`src/rtl/bomb_fuse_scheduler.sv`:
```
// Bomb-fuse scheduler: allocates a fixed pool of bomb slots and counts down
// their fuses on the one-second tick. Chain-reaction hits can force early
// expiry. Expired bombs are reported one per clock, lowest slot index first.

// Per-slot bomb state: FREE -> ARMED -> PENDING -> FREE
module bomb_fuse_slot #(
   parameter int FUSE_SEC = 3,
   parameter int COORD_W  = 4
) (
   input  logic               clk,
   input  logic               resetN,
   input  logic               place_en,
   input  logic [COORD_W-1:0] place_col,
   input  logic [COORD_W-1:0] place_row,
   input  logic               dec_en,
   input  logic               det_req,
   input  logic [COORD_W-1:0] det_col,
   input  logic [COORD_W-1:0] det_row,
   input  logic               report_en,
   output logic               armed,
   output logic               pending,
   output logic               active_d,
   output logic [COORD_W-1:0] col,
   output logic [COORD_W-1:0] row
);

   typedef enum logic [1:0] {
      S_FREE    = 2'd0,
      S_ARMED   = 2'd1,
      S_PENDING = 2'd2
   } slot_state_e;

   slot_state_e        state_q, state_d;
   logic [2:0]         fuse_q, fuse_d;
   logic [COORD_W-1:0] col_q, col_d;
   logic [COORD_W-1:0] row_q, row_d;

   // Next-state: a hit takes precedence over the tick, so a hit and an
   // expiry on the same edge collapse into a single PENDING.
   always_comb begin
      state_d = state_q;
      fuse_d  = fuse_q;
      col_d   = col_q;
      row_d   = row_q;
      case (state_q)
         S_FREE: begin
            if (place_en) begin
               state_d = S_ARMED;
               fuse_d  = 3'(FUSE_SEC);
               col_d   = place_col;
               row_d   = place_row;
            end
         end
         S_ARMED: begin
            if (det_req && det_col == col_q && det_row == row_q) begin
               state_d = S_PENDING;
               fuse_d  = 3'd0;
            end else if (dec_en) begin
               if (fuse_q <= 3'd1) begin
                  state_d = S_PENDING;
                  fuse_d  = 3'd0;
               end else begin
                  fuse_d = fuse_q - 3'd1;
               end
            end
         end
         S_PENDING: begin
            if (report_en) state_d = S_FREE;
         end
         default: state_d = S_FREE;
      endcase
   end

   // Slot registers; coordinates are kept after expiry so the reporter can read them
   always_ff @(posedge clk or negedge resetN) begin
      if (!resetN) begin
         state_q <= S_FREE;
         fuse_q  <= 3'd0;
         col_q   <= '0;
         row_q   <= '0;
      end else begin
         state_q <= state_d;
         fuse_q  <= fuse_d;
         col_q   <= col_d;
         row_q   <= row_d;
      end
   end

   assign armed    = (state_q == S_ARMED);
   assign pending  = (state_q == S_PENDING);
   assign active_d = (state_d != S_FREE);
   assign col      = col_q;
   assign row      = row_q;

endmodule

// Top: slot pool, placement arbitration and expiry reporting
module bomb_fuse_scheduler #(
   parameter int NUM_SLOTS = 4,
   parameter int FUSE_SEC  = 3,
   parameter int COORD_W   = 4
) (
   input  logic                 clk,
   input  logic                 resetN,
   input  logic                 tick,
   input  logic                 pause,
   input  logic                 place_req,
   input  logic [COORD_W-1:0]   place_col,
   input  logic [COORD_W-1:0]   place_row,
   input  logic                 det_req,
   input  logic [COORD_W-1:0]   det_col,
   input  logic [COORD_W-1:0]   det_row,
   output logic                 place_ack,
   output logic                 place_nack,
   output logic [2:0]           place_slot,
   output logic                 explode_valid,
   output logic [2:0]           explode_slot,
   output logic [COORD_W-1:0]   explode_col,
   output logic [COORD_W-1:0]   explode_row,
   output logic [NUM_SLOTS-1:0] active_mask
);

   logic [NUM_SLOTS-1:0]              slot_armed;
   logic [NUM_SLOTS-1:0]              slot_pending;
   logic [NUM_SLOTS-1:0]              slot_active_d;
   logic [NUM_SLOTS-1:0][COORD_W-1:0] slot_col;
   logic [NUM_SLOTS-1:0][COORD_W-1:0] slot_row;
   logic [NUM_SLOTS-1:0]              grant;
   logic [NUM_SLOTS-1:0]              report;

   logic               dup, have_free, have_pend, place_ok;
   logic [2:0]         free_idx, pend_idx;
   logic [COORD_W-1:0] pend_col, pend_row;
   logic               dec_en;

   logic                 place_ack_q, place_ack_d;
   logic                 place_nack_q, place_nack_d;
   logic [2:0]           place_slot_q, place_slot_d;
   logic                 explode_valid_q, explode_valid_d;
   logic [2:0]           explode_slot_q, explode_slot_d;
   logic [COORD_W-1:0]   explode_col_q, explode_col_d;
   logic [COORD_W-1:0]   explode_row_q, explode_row_d;
   logic [NUM_SLOTS-1:0] active_mask_q, active_mask_d;

   assign dec_en = tick && !pause;

   genvar g;
   generate
      for (g = 0; g < NUM_SLOTS; g++) begin : g_slot
         bomb_fuse_slot #(
            .FUSE_SEC (FUSE_SEC),
            .COORD_W  (COORD_W)
         ) u_slot (
            .clk       (clk),
            .resetN    (resetN),
            .place_en  (grant[g]),
            .place_col (place_col),
            .place_row (place_row),
            .dec_en    (dec_en),
            .det_req   (det_req),
            .det_col   (det_col),
            .det_row   (det_row),
            .report_en (report[g]),
            .armed     (slot_armed[g]),
            .pending   (slot_pending[g]),
            .active_d  (slot_active_d[g]),
            .col       (slot_col[g]),
            .row       (slot_row[g])
         );
      end
   endgenerate

   // Arbitration on pre-edge slot state: duplicate-cell check, lowest free
   // slot for placement, lowest pending slot for reporting. A pending slot is
   // neither free nor reusable until the edge after it is reported.
   always_comb begin
      dup       = 1'b0;
      have_free = 1'b0;
      free_idx  = 3'd0;
      have_pend = 1'b0;
      pend_idx  = 3'd0;
      pend_col  = '0;
      pend_row  = '0;
      for (int i = NUM_SLOTS - 1; i >= 0; i--) begin
         if ((slot_armed[i] || slot_pending[i]) &&
             slot_col[i] == place_col && slot_row[i] == place_row)
            dup = 1'b1;
         if (!slot_armed[i] && !slot_pending[i]) begin
            have_free = 1'b1;
            free_idx  = 3'(i);
         end
         if (slot_pending[i]) begin
            have_pend = 1'b1;
            pend_idx  = 3'(i);
            pend_col  = slot_col[i];
            pend_row  = slot_row[i];
         end
      end
      place_ok = place_req && !dup && have_free;
      grant    = '0;
      report   = '0;
      for (int i = 0; i < NUM_SLOTS; i++) begin
         grant[i]  = place_ok && (free_idx == 3'(i));
         report[i] = have_pend && (pend_idx == 3'(i));
      end
   end

   // Output next-state; slot and coordinate fields hold when not valid
   always_comb begin
      place_ack_d     = place_ok;
      place_nack_d    = place_req && !place_ok;
      place_slot_d    = place_ok ? free_idx : place_slot_q;
      explode_valid_d = have_pend;
      explode_slot_d  = have_pend ? pend_idx : explode_slot_q;
      explode_col_d   = have_pend ? pend_col : explode_col_q;
      explode_row_d   = have_pend ? pend_row : explode_row_q;
      active_mask_d   = slot_active_d;
   end

   // Registered outputs
   always_ff @(posedge clk or negedge resetN) begin
      if (!resetN) begin
         place_ack_q     <= 1'b0;
         place_nack_q    <= 1'b0;
         place_slot_q    <= 3'd0;
         explode_valid_q <= 1'b0;
         explode_slot_q  <= 3'd0;
         explode_col_q   <= '0;
         explode_row_q   <= '0;
         active_mask_q   <= '0;
      end else begin
         place_ack_q     <= place_ack_d;
         place_nack_q    <= place_nack_d;
         place_slot_q    <= place_slot_d;
         explode_valid_q <= explode_valid_d;
         explode_slot_q  <= explode_slot_d;
         explode_col_q   <= explode_col_d;
         explode_row_q   <= explode_row_d;
         active_mask_q   <= active_mask_d;
      end
   end

   assign place_ack     = place_ack_q;
   assign place_nack    = place_nack_q;
   assign place_slot    = place_slot_q;
   assign explode_valid = explode_valid_q;
   assign explode_slot  = explode_slot_q;
   assign explode_col   = explode_col_q;
   assign explode_row   = explode_row_q;
   assign active_mask   = active_mask_q;

endmodule

```
`config.mk`:
```
export PLATFORM = asap7
export DESIGN_NAME = bomb_fuse_scheduler
export DESIGN_NICKNAME = d
export VERILOG_FILES = /design/src/rtl/bomb_fuse_scheduler.sv
export SDC_FILE = /design/constraint.sdc
export NUM_CORES = 1
export LEC_CHECK = 0
export BUFFER_PORTS_ARGS = -buffer_cell BUFx4_ASAP7_75t_R
export CORE_MARGIN = 0.75
export CORE_UTILIZATION = 45
export CORNER = BC
export CTS_CLUSTER_DIAMETER = 10
export DETAILED_ROUTE_END_ITERATION = 8
export GPL_TIMING_DRIVEN = 1
export SLEW_MARGIN = 20
export SYNTH_ARGS = -nofsm -noshare
export SYNTH_HDL_FRONTEND = slang
export SYNTH_SLANG_ARGS = --single-unit
```
`constraint.sdc`:
```
# times in ps, capacitances in fF
create_clock -name clk -period 705 [get_ports clk]
set_input_delay 35.25 -clock clk [delete_from_list [all_inputs] [get_ports clk]]
set_output_delay 35.25 -clock clk [all_outputs]
set_load 2 [all_outputs]
```
# [Yosys cells after proc, flatten, opt, wreduce, memory -nomap -nowiden]
# Cells that the tools add are included.
[totals] regBits=73 input_bits=22 output_inout_bits=21 word_cells=211
[classes] addsub=4 magnitude_cmp=4 eq_ne=38 muxes=72 reduce_logical=69
[ops] operator="2-to-1 mux 3 bit" count=22
[ops] operator="equality test 4 bit" count=16
[ops] operator="2-to-1 mux 2 bit" count=22
[ops] operator="logical AND 1 bit" count=32
[ops] operator="2-to-1 mux 4 bit" count=8
[ops] operator="one-hot mux 2 bit (3 select lines)" count=4
[ops] operator="one-hot mux 3 bit (2 select lines)" count=4
[ops] operator="nonzero test 2 bit" count=8
[ops] operator="equality test 3 x 2 -> 1 bit (second input constant)" count=4
[ops] operator="<= comparator 3 x 1 -> 1 bit (second input constant)" count=4
[ops] operator="2-to-1 mux 1 bit" count=12
[ops] operator="!= test 3 bit (second input constant)" count=4
[ops] operator="AND reduction 3 bit" count=4
[ops] operator="subtractor 3 x 1 -> 3 bit (second input constant)" count=4
[ops] operator="zero test 1 bit" count=11
[ops] operator="equality test 2 x 1 -> 1 bit (second input constant)" count=4
[ops] operator="equality test 2 bit (second input constant)" count=4
[ops] operator="zero test 2 bit" count=4
[ops] operator="!= test 2 x 1 -> 1 bit (second input constant)" count=4
[ops] operator="AND reduction 2 bit" count=4
[ops] operator="equality test 3 x 1 -> 1 bit (second input constant)" count=2
[ops] operator="zero test 3 bit" count=2
[ops] operator="logical OR 1 bit" count=4

# [Longest topological paths before layout]
# Gate-level depths: netlist of the first run.
[logic_depth] word_depth=15 depth_mapped=9 ltp_nobuf=6

# [Cells and area by module]
# Synthesis of the first run repeated with hierarchy kept, for this count alone.
[unflattened] hier_cells=496 area_unflattened_um2=68.497
[modules_own_cells] module="bomb_fuse_slot (g_slot[0].u_slot ...)" instances=3 cells_per_inst=85 area_each_um2=11.577 seq_area_each_um2=4.928
[modules_own_cells] module="bomb_fuse_scheduler" instances=1 cells_per_inst=160 area_each_um2=22.249 seq_area_each_um2=7.203
[modules_own_cells] module="bomb_fuse_slot (g_slot[3].u_slot)" instances=1 cells_per_inst=81 area_each_um2=11.518 seq_area_each_um2=4.928

# [Worst setup path before layout of the first run]
# OpenSTA, ideal clock, no wires.
[synth_path] path_type="reg2reg" from="register g_slot[2].u_slot.row_q[0]" to="register g_slot[3].u_slot.fuse_q[2]" setup_time_ps=15.3 t_arrival_ps=217.3 required_time_ps=689.7 setup_slack_ps=472.4 stages_incl_launch_ff=9 path_buffers=2 synth_period_minus_slack_ps=232.6 path_cell_list="DFFASRHQNx1 > XNOR2x2 > OR4x1 > OR5x1 > AND4x1 > BUFx4f > BUFx6f > AO21x2 > AOI21x1"
[synth_via] elab_chain_cells=11
[synth_lines] element="start, declared" line="36" rtl="logic [COORD_W-1:0] row_q, row_d;"
[synth_lines] element="start signal, assigned" line="85" rtl="row_q <= row_d;"
[synth_lines] element="equality test 4 bit" line="186" rtl="slot_col[i] == place_col && slot_row[i] == place_row)"
[synth_lines] element="logical AND 1 bit" line="186"
[synth_lines] element="2-to-1 mux 1 bit (3 in a row)" line="185" rtl="if ((slot_armed[i] || slot_pending[i]) &&"
[synth_lines] element="zero test 1 bit" line="199" rtl="place_ok = place_req && !dup && have_free;"
[synth_lines] element="logical AND 1 bit (2 in a row)" line="199"
[synth_lines] element="logical AND 1 bit" line="203" rtl="grant[i] = place_ok && (free_idx == 3'(i));"
[synth_lines] element="!= test 2 x 1 -> 1 bit (no line)"
[synth_lines] element="AND reduction 3 bit (no line)"
[synth_lines] element="end signal, assigned" line="83" rtl="fuse_q <= fuse_d;"
[synth_lines] element="end, declared" line="34" rtl="logic [2:0] fuse_q, fuse_d;"
# Every way passes these cells.
# A chain may end at the register's enable or synchronous reset.

# [Worst setup path after layout of the first run]
[layout_path] from="register g_slot[0].u_slot.state_q[1]" to="register g_slot[1].u_slot.col_q[0]"
[layout_via] elab_chain_cells=10 elab_cells_between_ends=17 cone_classes="eq/ne: 3; mux: 3; reduce/logical: 11"
[layout_lines] element="start, declared" line="33" rtl="slot_state_e state_q, state_d;"
[layout_lines] element="start signal, assigned" line="82" rtl="state_q <= state_d;"
[layout_lines] element="equality test 2 x 1 -> 1 bit or equality test 2 bit (tied branches)" line="89, 90"
[layout_lines] element="logical OR 1 bit" line="185"
[layout_lines] element="logical AND 1 bit" line="185"
[layout_lines] element="logical AND 1 bit" line="186"
[layout_lines] element="2-to-1 mux 1 bit" line="185"
[layout_lines] element="zero test 1 bit" line="199"
[layout_lines] element="logical AND 1 bit (2 in a row)" line="199"
[layout_lines] element="logical AND 1 bit *" line="203"
[layout_lines] element="AND reduction 2 bit (no line) *"
[layout_lines] element="end signal, assigned" line="84" rtl="col_q <= col_d;"
[layout_lines] element="end, declared" line="35" rtl="logic [COORD_W-1:0] col_q, col_d;"
# Every way passes the cells marked *; elsewhere a longest branch is shown, timed or not.

==> metrics, run 1 <==
status complete, but fails checks; violated checks hold timing; Final Max Slew Viols 0; 1st-pass router iterations 4; Clk Latency, worst-skew pair 47 ps; RSZ-0062 raised after global routing no; setup TNS 0 ps; vias per inst approximately 7.2; worst slew pin tran 224 ps; die height between 10 and 15 um; Max-Cap Viols 0; Critical Path RT around 740 ps; share of post-route cells with drive strength above 1 around a third; clk_skew 3.22 ps; hpwl dp between 1 and 1.5 mm; DR top layer M5; vias in the first global route ~4,400; P_leak 42.5 nW; post-cts resize count 0; Fin. Hold Viols 2; Root Buffer BUFx4; clk buf depth 2; setup bufs post-CTS 0; M3 wire len approximately 760 um; largest net degree at the start of global routing 72; # setup viols final 0; I/O pin count 43; Setup crit end kind flop; wl on M2 about 670 um; routed wire length 1.59 mm; fmax roughly 2.9 GHz; final instance area between 70 and 80 um2; Starting Density 45.8%; post-synthesis register bit count 71; VDD IR max 2.38 mV; CP max FO 35; Mapped Cells ~500; Reg clk slew, reported paths between 15 and 20 ps; fin crit share between 40% and 50%; Remaining DRCs 0; post-route ant nets 0; Max-slew headroom about 30%; Hold Path Class in2async; number of port buffers 40; CTS buffer count 9; Tmin final 342 ps; Worst Setup Path Type reg2reg; synth top area cells DFFASRHQNx1, XNOR2x2, XOR2x2; WL M4 around 130 um; Area growth, synth to finish 11.7%; initial drt markers 87; core footprint between 150 and 200 um2; Critical Path Start Type flop; top cell type's share of synthesized area 37.8%; nets 613; worst hold slack -3.45 ps; post-synthesis cell area slightly above 70 um2; global-route wire length before repair between 2 and 2.5 mm; full die area about 200 um2; htree depth 3; grt ovf 0; dpl cells between 600 and 700; Finished Layout Cells slightly below 700; Worst EP arrival 377 ps; Die Width ~14 um; CTS Sinks about 70; Total Routing Usage GR roughly a tenth; number of antenna repair diodes 0; Final GP Congestion a little under 0.6; Hold Buf Count CTS 0; Synth Warn # 1; CTS tree done; Yosys cell types 37; sequential area share after synthesis about 38%; Cell Pwr Density about 11,000 nW/um2; per-cell routed wire length between 2 and 2.5 um; via count just under 5,000; worst reg2reg path depth 6; Rows 46; Yosys top cell by area DFFASRHQNx1; Post-DP Area between 70 and 80 um2; Avg Cell Area, Syn between 0.1 and 0.15 um2
[registers in the layout, indices dropped and copies added, names as in the netlist, 2 cells and up]
signal	count
explode_row	4
g_slot.u_slot.row	16
g_slot.u_slot.state_q	8
explode_slot	2
g_slot.u_slot.col	16
g_slot.u_slot.fuse_q	12
active_mask	4
place_slot	2
explode_col	4
[kinds of logic after synthesis]
group	count (synthesis)	share of synthesized area (%)
AOI/OAI and AO/OA	129	20.5
xor gates and xnor gates	69	15.5
buffers and inverters	98	8.64
DFF	71	37.8
other	2	0.123
and+or+nand+nor	129	17.3
[cells in the final DEF, fill, tap and decap left out, types with 17 or more instances in the layout]
cell,instances
XOR2x2,23
OR3x1,17
AOI21x1,20
TIEHIx1,71
XNOR2x2,46
BUFx4,49
AND2x2,17
AO21x1,38
NAND2x1,18
INVx1,69
OA21x2,21
DFFASRHQNx1,71
AND3x1,31
[metal layers]
metal	up-vias	GRT usage, %
M1	1796	-
M2	2859	25.0
M3	275	19.6
M4	28	2.66
M5	0	1.98
M6	0	0
M7	-	0
[final timing paths]
path                                                   from                      end  slack, ps
max in group asynchronous                            resetN  g_slot[1].u_slot.col[1]        653
worst min-delay path                                 resetN  g_slot[2].u_slot.col[3]         -3
min in group clk                                  place_req               place_nack          6
worst max register to register  g_slot[0].u_slot.state_q[1]  g_slot[1].u_slot.col[0]        363
worst min register to register               explode_row[2]           explode_row[2]         39
worst max-delay path            g_slot[0].u_slot.state_q[1]  g_slot[1].u_slot.col[0]        363
[power breakdown]
part           total (W)  internal [W]  switching [W]
logic           0.000468      0.000274       0.000194
clock network   0.000105     0.0000534      0.0000518
registers       0.000326      0.000235      0.0000912
[area by class of cell]
type | count | area, um2
timing repair buffer | 40 | 4.08
clock buffer | 15 | 1.62
inverter | 69 | 3.02
multi-input combinational | 327 | 38.0
sequential | 71 | 26.9
fill | 846 | 76.0
tap | 92 | 2.68
tie | 73 | 3.19
[through the flow]
step           utilization [%]  total power [W]  setup WS, ps
2_1_floorplan                -         0.000719           472
3_3_place_gp              50.1         0.000792           370
3_5_place_dp              50.1         0.000796           367
4_1_cts                   51.1         0.000899           365
5_1_grt                   51.1         0.000928           355
6_report                  51.1         0.000900           363
[critical path, cell delays in order, from the launching register on]
cell	delay (ps)
DFFASRHQNx1	61
XNOR2x2	33
OR4x1	27
OR4x1	27
AND3x1	87
NAND2x2	59
OA21x2	25
[synthesized netlist by cell type]
| cell | number |
|---|---|
| OR5x1 | 6 |
| AND5x2 | 1 |
| OR4x2 | 1 |
| XNOR2x2 | 46 |
| OA21x2 | 21 |
| OA22x2 | 1 |
| TIEHIx1 | 1 |
| AOI21x1 | 20 |
| DFFASRHQNx1 | 71 |
| TIELOx1 | 1 |
| AND2x2 | 17 |
| NAND2x2 | 5 |
| AND4x1 | 4 |
| AOI211x1 | 3 |
| BUFx6f | 9 |
| AND3x1 | 31 |
| BUFx2 | 9 |
| AO221x1 | 11 |
| OR3x1 | 17 |
| INVx1 | 69 |
| AO32x1 | 1 |
| OAI22x1 | 1 |
| XOR2x2 | 23 |
| OR2x2 | 5 |
| AO221x2 | 1 |
| OAI21x1 | 14 |
| AND5x1 | 3 |
| OR4x1 | 11 |
| BUFx4f | 7 |
| NOR2x1 | 8 |
| AND4x2 | 2 |
| NAND2x1 | 18 |
| AO21x2 | 5 |
| OA211x2 | 9 |
| AO21x1 | 38 |
| AO211x2 | 4 |
| BUFx3 | 4 |
No activity file was read; power rests on OpenSTA's default activity.
==> run 2, diff against run 1 <==
==> constraint.sdc (replaced) <==
# times in ps, capacitances in fF
create_clock -name clk -period 320 [get_ports clk]
set_input_delay 16 -clock clk [delete_from_list [all_inputs] [get_ports clk]]
set_output_delay 16 -clock clk [all_outputs]
set_load 2 [all_outputs]
==> run 2 against run 1 <==
The flow now finishes without violations. Global-route usage is 0.095 points higher. Register-to-register slack got worse by 320 ps. Largest power group unchanged. Sequential power grew 120%. Power is 120% higher. Critical path depth is 1 higher. Critical endpoint is now g_slot[2].u_slot.fuse_q[1]. Via count about the same. Highest routed layer unchanged. Count of clock-buffer cells in the layout shrank 1.
==> metrics, run 2 (synthesis gave the netlist of run 1 again) <==
status finished clean; M3 wire len 742 um (-2.2%); Final Max Slew Viols 0 (unchanged); die height 14.1 um (unchanged); Final GP Congestion 0.610 (+5.7%); Max-slew headroom 43.4% (+13 points); Util after Layout 52.0% (+0.88 points); per-cell routed wire length 2.26 um (-2.2%); Rows 46 (unchanged); hpwl dp 1.17 mm (+1.0%); number of port buffers 40 (unchanged); largest net degree at the start of global routing 72 (unchanged); share of post-route cells with drive strength above 1 34.4% (+1.4 points); crit path setup slack, layout 38.2 ps (-325 ps); Critical Path RT 354 ps (-385 ps); WL M4 170 um (+30%); CTS Sinks 71 (unchanged); Cell Pwr Density 24,900 nW/um2 (+120%); via count 4,962 (+0.081%); Reg clk slew, reported paths 18 ps (+2 ps); Die Width 14.1 um (unchanged); core footprint 156 um2 (unchanged); nets 626 (+2.1%); P_leak 43.7 nW (+2.9%); Area growth, synth to finish 13.7%; Total Routing Usage GR 10.2% (+0.095 points); Worst Setup Path Type reg2reg; Max-Cap Viols 0 (unchanged); Starting Density 45.8% (unchanged); initial drt markers 94 (+8.0%); FILL cells 815 (-3.7%); Seq. cell area 26.9 um2 (unchanged); number of antenna repair diodes 0 (unchanged); worst reg2reg path depth 7 (+1); vias per inst 7.09 (-1.8%); CP peak stage delay 61 ps (-27 ps); full die area 198 um2 (unchanged); vias in the first global route 4,471 (+1.4%); RSZ-0062 raised after global routing no; Most common cell on crit path OR4x1; fmax 3.55 GHz (+21%); Top delay family on crit path simple AND/OR/NAND/NOR gates; Fin. Hold Viols 0 (-2); Remaining DRCs 0 (unchanged); worst hold slack 3.22 ps (+6.68 ps); multi-input logic area 38.0 um2 (unchanged); grt ovf 0 (unchanged); setup TNS 0 ps (unchanged); Tmin final 282 ps (-60.4 ps); post-cts resize count 0 (unchanged); worst slew pin tran 181 ps (-42.8 ps); CP max FO 12 (-66%); I/O pin count 43 (unchanged); commonest non-fill, non-tap cells in the layout DFFASRHQNx1, TIEHIx1, INVx1; worst r2r dst g_slot[2].u_slot.fuse_q[1]; setup bufs post-CTS 0 (unchanged); Critical Path Start Type flop; Buf/Inv on CP 1 (+1); Worst EP arrival 316 ps (-61 ps); Hold Path Class in2reg; hold worst-path end g_slot[1].u_slot.col[2]; clk_skew 3.27 ps (+0.0513 ps); CTS tree done; clk buf depth 2 (unchanged); post-route ant nets 0 (unchanged); # setup viols final 0 (unchanged); Clk Latency, worst-skew pair 48 ps (about the same); Root Buffer BUFx4; wl on M2 648 um (-3.6%); CTS buffer count 9 (unchanged); pre-CTS WS 45.4 ps (-321 ps); global-route wire length before repair 2.42 mm (+0.92%); VDD IR max 4.07 mV (+71%); fin crit share 88.1% (+40 points); 1st-pass router iterations 3 (-1); crit-path cells XNOR2x2 > OR4x1 > OR4x1 > AND3x1 > BUFx3 > AOI21x1 > OA21x2; Slowest cell on crit path DFFASRHQNx1; Setup crit end kind flop; r2r setup slk 38 ps (-325 ps); Hold Startpoint place_col[2]; htree depth 3 (unchanged); routed wire length 1.58 mm (-0.31%); Reg-to-Reg Start g_slot[0].u_slot.state_q[1]; hold path cells 3
-- run 2: final cells by class --
type | count | area share (%)
inverters | 69 | 3.73
multi-input cells | 327 | 47.0
clock buffers | 14 | 2.36
clock inverters | 1 | 0.108
flip-flops and latches | 71 | 33.3
tie cells | 73 | 3.95
well taps | 92 | 3.32
repair buffers | 53 | 6.27
-- run 2: how the worst max path moves through the flow --
| stage | from | endpoint | slack (ps) | depth (start not counted) |
|---|---|---|---|---|
| floorplan | g_slot[2].u_slot.row[0] | g_slot[3].u_slot.fuse_q[2] | 87 | 8 |
| global placement | g_slot[0].u_slot.state_q[1] | g_slot[2].u_slot.fuse_q[2] | 49 | 7 |
| detailed placement | g_slot[3].u_slot.col[3] | g_slot[2].u_slot.fuse_q[1] | 45 | 7 |
| CTS | g_slot[0].u_slot.state_q[1] | g_slot[2].u_slot.fuse_q[1] | 42 | 7 |
| global route | g_slot[0].u_slot.state_q[1] | g_slot[2].u_slot.fuse_q[0] | 33 | 7 |
| finish | g_slot[0].u_slot.state_q[1] | g_slot[2].u_slot.fuse_q[1] | 38 | 7 |
-- run 2: power breakdown --
group          switching (W)  internal [W]
clock               0.000117      0.000153
combinational       0.000429      0.000607
sequential          0.000191      0.000518
total               0.000738       0.00128
-- run 2: tightest hold or removal path, cell delays in order --
cell and delay (ps):
BUFx4 21, AND3x1 14, AO21x1 12
-- run 2: through the flow --
stage               std cells  total power, W  instance area, um2
floorplan                 569         0.00158                74.3
global placement          675         0.00174                78.2
detailed placement        675         0.00175                78.2
CTS                       697         0.00202                80.7
global route              700         0.00209                80.9
finish                    700         0.00202                80.9
-- run 2: what timing repair did --
| item | 4_1_cts | 5_1_grt |
|---|---|---|
| hold endpoints to repair | 50 | 5 |
| hold buffers | 7 | 3 |
| setup endpoints to repair | 0 | 0 |
-- run 2: layer usage --
| layer | track usage, % | part of all wire (%) |
|---|---|---|
| M4 | 3.46 | 11 |
| M6 | 0 | 0 |
| M7 | 0 | 0 |
| M2 | 25.2 | 41 |
| M5 | 2.08 | 1.3 |
| M3 | 19.2 | 47 |
==> run 3, diff against run 2 <==
--- a/config.mk
+++ b/config.mk
@@ -6,12 +6,11 @@
 export NUM_CORES = 1
 export LEC_CHECK = 0
 export BUFFER_PORTS_ARGS = -buffer_cell BUFx4_ASAP7_75t_R
-export CORE_MARGIN = 0.75
+export CORE_MARGIN = 1.5
 export CORE_UTILIZATION = 45
 export CORNER = BC
 export CTS_CLUSTER_DIAMETER = 10
 export DETAILED_ROUTE_END_ITERATION = 8
-export GPL_TIMING_DRIVEN = 1
 export SLEW_MARGIN = 20
 export SYNTH_ARGS = -nofsm -noshare
 export SYNTH_HDL_FRONTEND = slang
==> run 3 against run 2 <==
The run now ends with hold timing unresolved. Clock skew is 0.097 ps lower. Register-to-register slack better by 7 ps. Power is 2.0% lower. Critical path depth stayed put. Via count is 0.42% higher.
==> metrics, run 3 (synthesis gave the netlist of run 1 again) <==
routed wire length 1.62 mm (+2.2%); Seq pwr share 36.0% (+0.8 points); Rows 46 (unchanged); Reg clk slew, reported paths 16 ps (-2 ps); number of port buffers 40 (unchanged); M2 usage 19.5% (-5.7 points); Finished Layout Cells 696 (-0.57%); 1st-pass router iterations 3 (unchanged); hpwl dp 1.19 mm (+1.0%); Reg-to-Reg Start g_slot[0].u_slot.state_q[1]; sw frac 37.1% (+0.52 points); worst reg2reg path depth 7 (unchanged); RSZ-0062 raised after global routing no; clk buf depth 2 (unchanged); Cell Pwr Density 24,600 nW/um2 (-1.2%); dpl cells 674 (-0.15%); Root Buffer BUFx4; grt ovf 0 (unchanged); GR Layer Usage M3 15.3% (-3.9 points); Total Routing Usage GR 8.19% (-2.0 points); clock power share 11.6% (-1.8 points); violated checks hold timing; Critical Path RT 354 ps (about the same); Hold Path Class in2async; Final GP Congestion 0.589 (-3.4%); core footprint 156 um2 (unchanged); # setup viols final 0 (unchanged); r2r setup slk 45 ps (+7 ps); VDD IR max 4.78 mV (+17%); NetSw 0.000734 W (-0.56%); Fin. Hold Viols 2 (+2); setup bufs post-CTS 0 (unchanged); post-cts resize count 0 (unchanged); Starting Density 45.8% (unchanged); Final Max Slew Viols 0 (unchanged); P_leak 43.2 nW (-1.3%); Area growth, synth to finish 12.8%; worst slew pin tran 159 ps (-22.0 ps); share of post-route cells with drive strength above 1 33.9% (-0.43 points); Die Width 15.6 um (+11%); Tmin final 275 ps (-6.73 ps); fin crit share 86.0% (-2.1 points); setup TNS 0 ps (unchanged); clk_skew 3.17 ps (-0.0973 ps); CTS buffer count 9 (unchanged); worst r2r dst g_slot[1].u_slot.row[0]; commonest non-fill, non-tap cells in the layout DFFASRHQNx1, TIEHIx1, INVx1; Post-DP Area 78.2 um2 (about the same); logic gate share of total power 52.3% (+0.9 points); largest net degree at the start of global routing 72 (unchanged); CP max FO 35 (+23); global-route wire length before repair 2.47 mm (+1.9%); htree depth 3 (unchanged); internal power 0.00124 W (-2.8%); Clk Latency, worst-skew pair 48 ps (about the same); initial drt markers 103 (+9.6%); Max-slew headroom 50.3% (+6.9 points); Worst EP arrival 309 ps (-7 ps); nets 622 (-0.64%); final instance area 80.3 um2 (-0.77%); via count 4,983 (+0.42%); Setup crit end kind flop; number of antenna repair diodes 0 (unchanged); vias per inst 7.16 (+1.0%); Critical Path Start Type flop; post-route ant nets 0 (unchanged); vias in the first global route 4,438 (-0.74%); full die area 243 um2 (+22%); GRT Max-Usage Layer M2; worst hold slack -0.923 ps (-4.15 ps); Worst Setup Path Type reg2reg; fmax 3.64 GHz (+2.4%); I/O pin count 43 (unchanged); die height 15.6 um (+11%); Remaining DRCs 0 (unchanged); GRT M4 Usage 2.57% (-0.89 points); CTS Sinks 71 (unchanged); CTS tree done; status complete, but fails checks; per-cell routed wire length 2.32 um (+2.8%); Max-Cap Viols 0 (unchanged)
[run 3: cell count changes in the layout (fill, tap and decap cells not counted)]
cell,delta
BUFx2,+1
INVx4,-1
BUFx12,-1
BUFx8,-2
BUFx3,-2
BUFx6f,+1
[run 3: per-layer routing]
layer  share of wire, %  wire, um
M7                    0         0
M6                    0         0
M5                  2.7        44
M4                  9.8       159
M3                   46       752
M2                   41       662
[run 3: worst max path at each step]
stage,startpoint,cells past startpoint,slack [ps],endpoint
3_3_place_gp,g_slot[2].u_slot.row[0],6,59,g_slot[3].u_slot.col[3]
2_1_floorplan,g_slot[2].u_slot.row[0],8,87,g_slot[3].u_slot.fuse_q[2]
3_5_place_dp,g_slot[2].u_slot.state_q[1],6,54,g_slot[1].u_slot.row[0]
4_1_cts,g_slot[2].u_slot.state_q[1],6,50,g_slot[1].u_slot.row[0]
5_1_grt,g_slot[2].u_slot.state_q[1],6,39,g_slot[1].u_slot.row[0]
6_report,g_slot[0].u_slot.state_q[1],7,45,g_slot[1].u_slot.row[0]
[run 3: cell type report]
| class | count | area (um2) |
|---|---|---|
| Clock buffer | 15 | 1.62 |
| Sequential cell | 71 | 26.9 |
| Timing Repair Buffer | 49 | 4.83 |
| Fill cell | 841 | 75.3 |
| Multi-Input combinational cell | 327 | 38.0 |
| Tap cell | 92 | 2.68 |
| Tie cell | 73 | 3.19 |
| Inverter | 69 | 3.02 |
[run 3: timing repair]
action | in CTS | in global routing
hold buffers | 7 | 0
endpoints found under the hold margin | 55 | 0
endpoints found under the setup margin | 0 | 0
[run 3: power groups by stage]
stage	Clock (W)	Sequential, W	Combinational (W)
global route	0.000244	0.000723	0.00108
global placement	0	0.000719	0.00102
finish	0.000230	0.000712	0.00103
detailed placement	0	0.000721	0.00103
CTS	0.000233	0.000712	0.00103
floorplan	0	0.000672	0.000911
[run 3: through the flow]
step / power (W) / setup WS (ps) / hold WS (ps) / utilization (%)
2_1_floorplan: 0.00158 / 87.4 / -0.903 / -
3_3_place_gp: 0.00174 / 59.4 / 38.2 / 50.2
3_5_place_dp: 0.00175 / 53.5 / 38.7 / 50.2
4_1_cts: 0.00198 / 50.0 / 0.535 / 51.6
5_1_grt: 0.00204 / 38.9 / 0.00992 / 51.6
6_report: 0.00198 / 44.9 / -0.923 / 51.6
[run 3: worst max-delay path, stage by stage (launching register included)]
cell and delay, ps:
DFFASRHQNx1 61, XNOR2x2 33, OR4x1 27, OR4x1 28, AND3x1 16, BUFx6f 21
NAND2x2 36, OA21x2 23
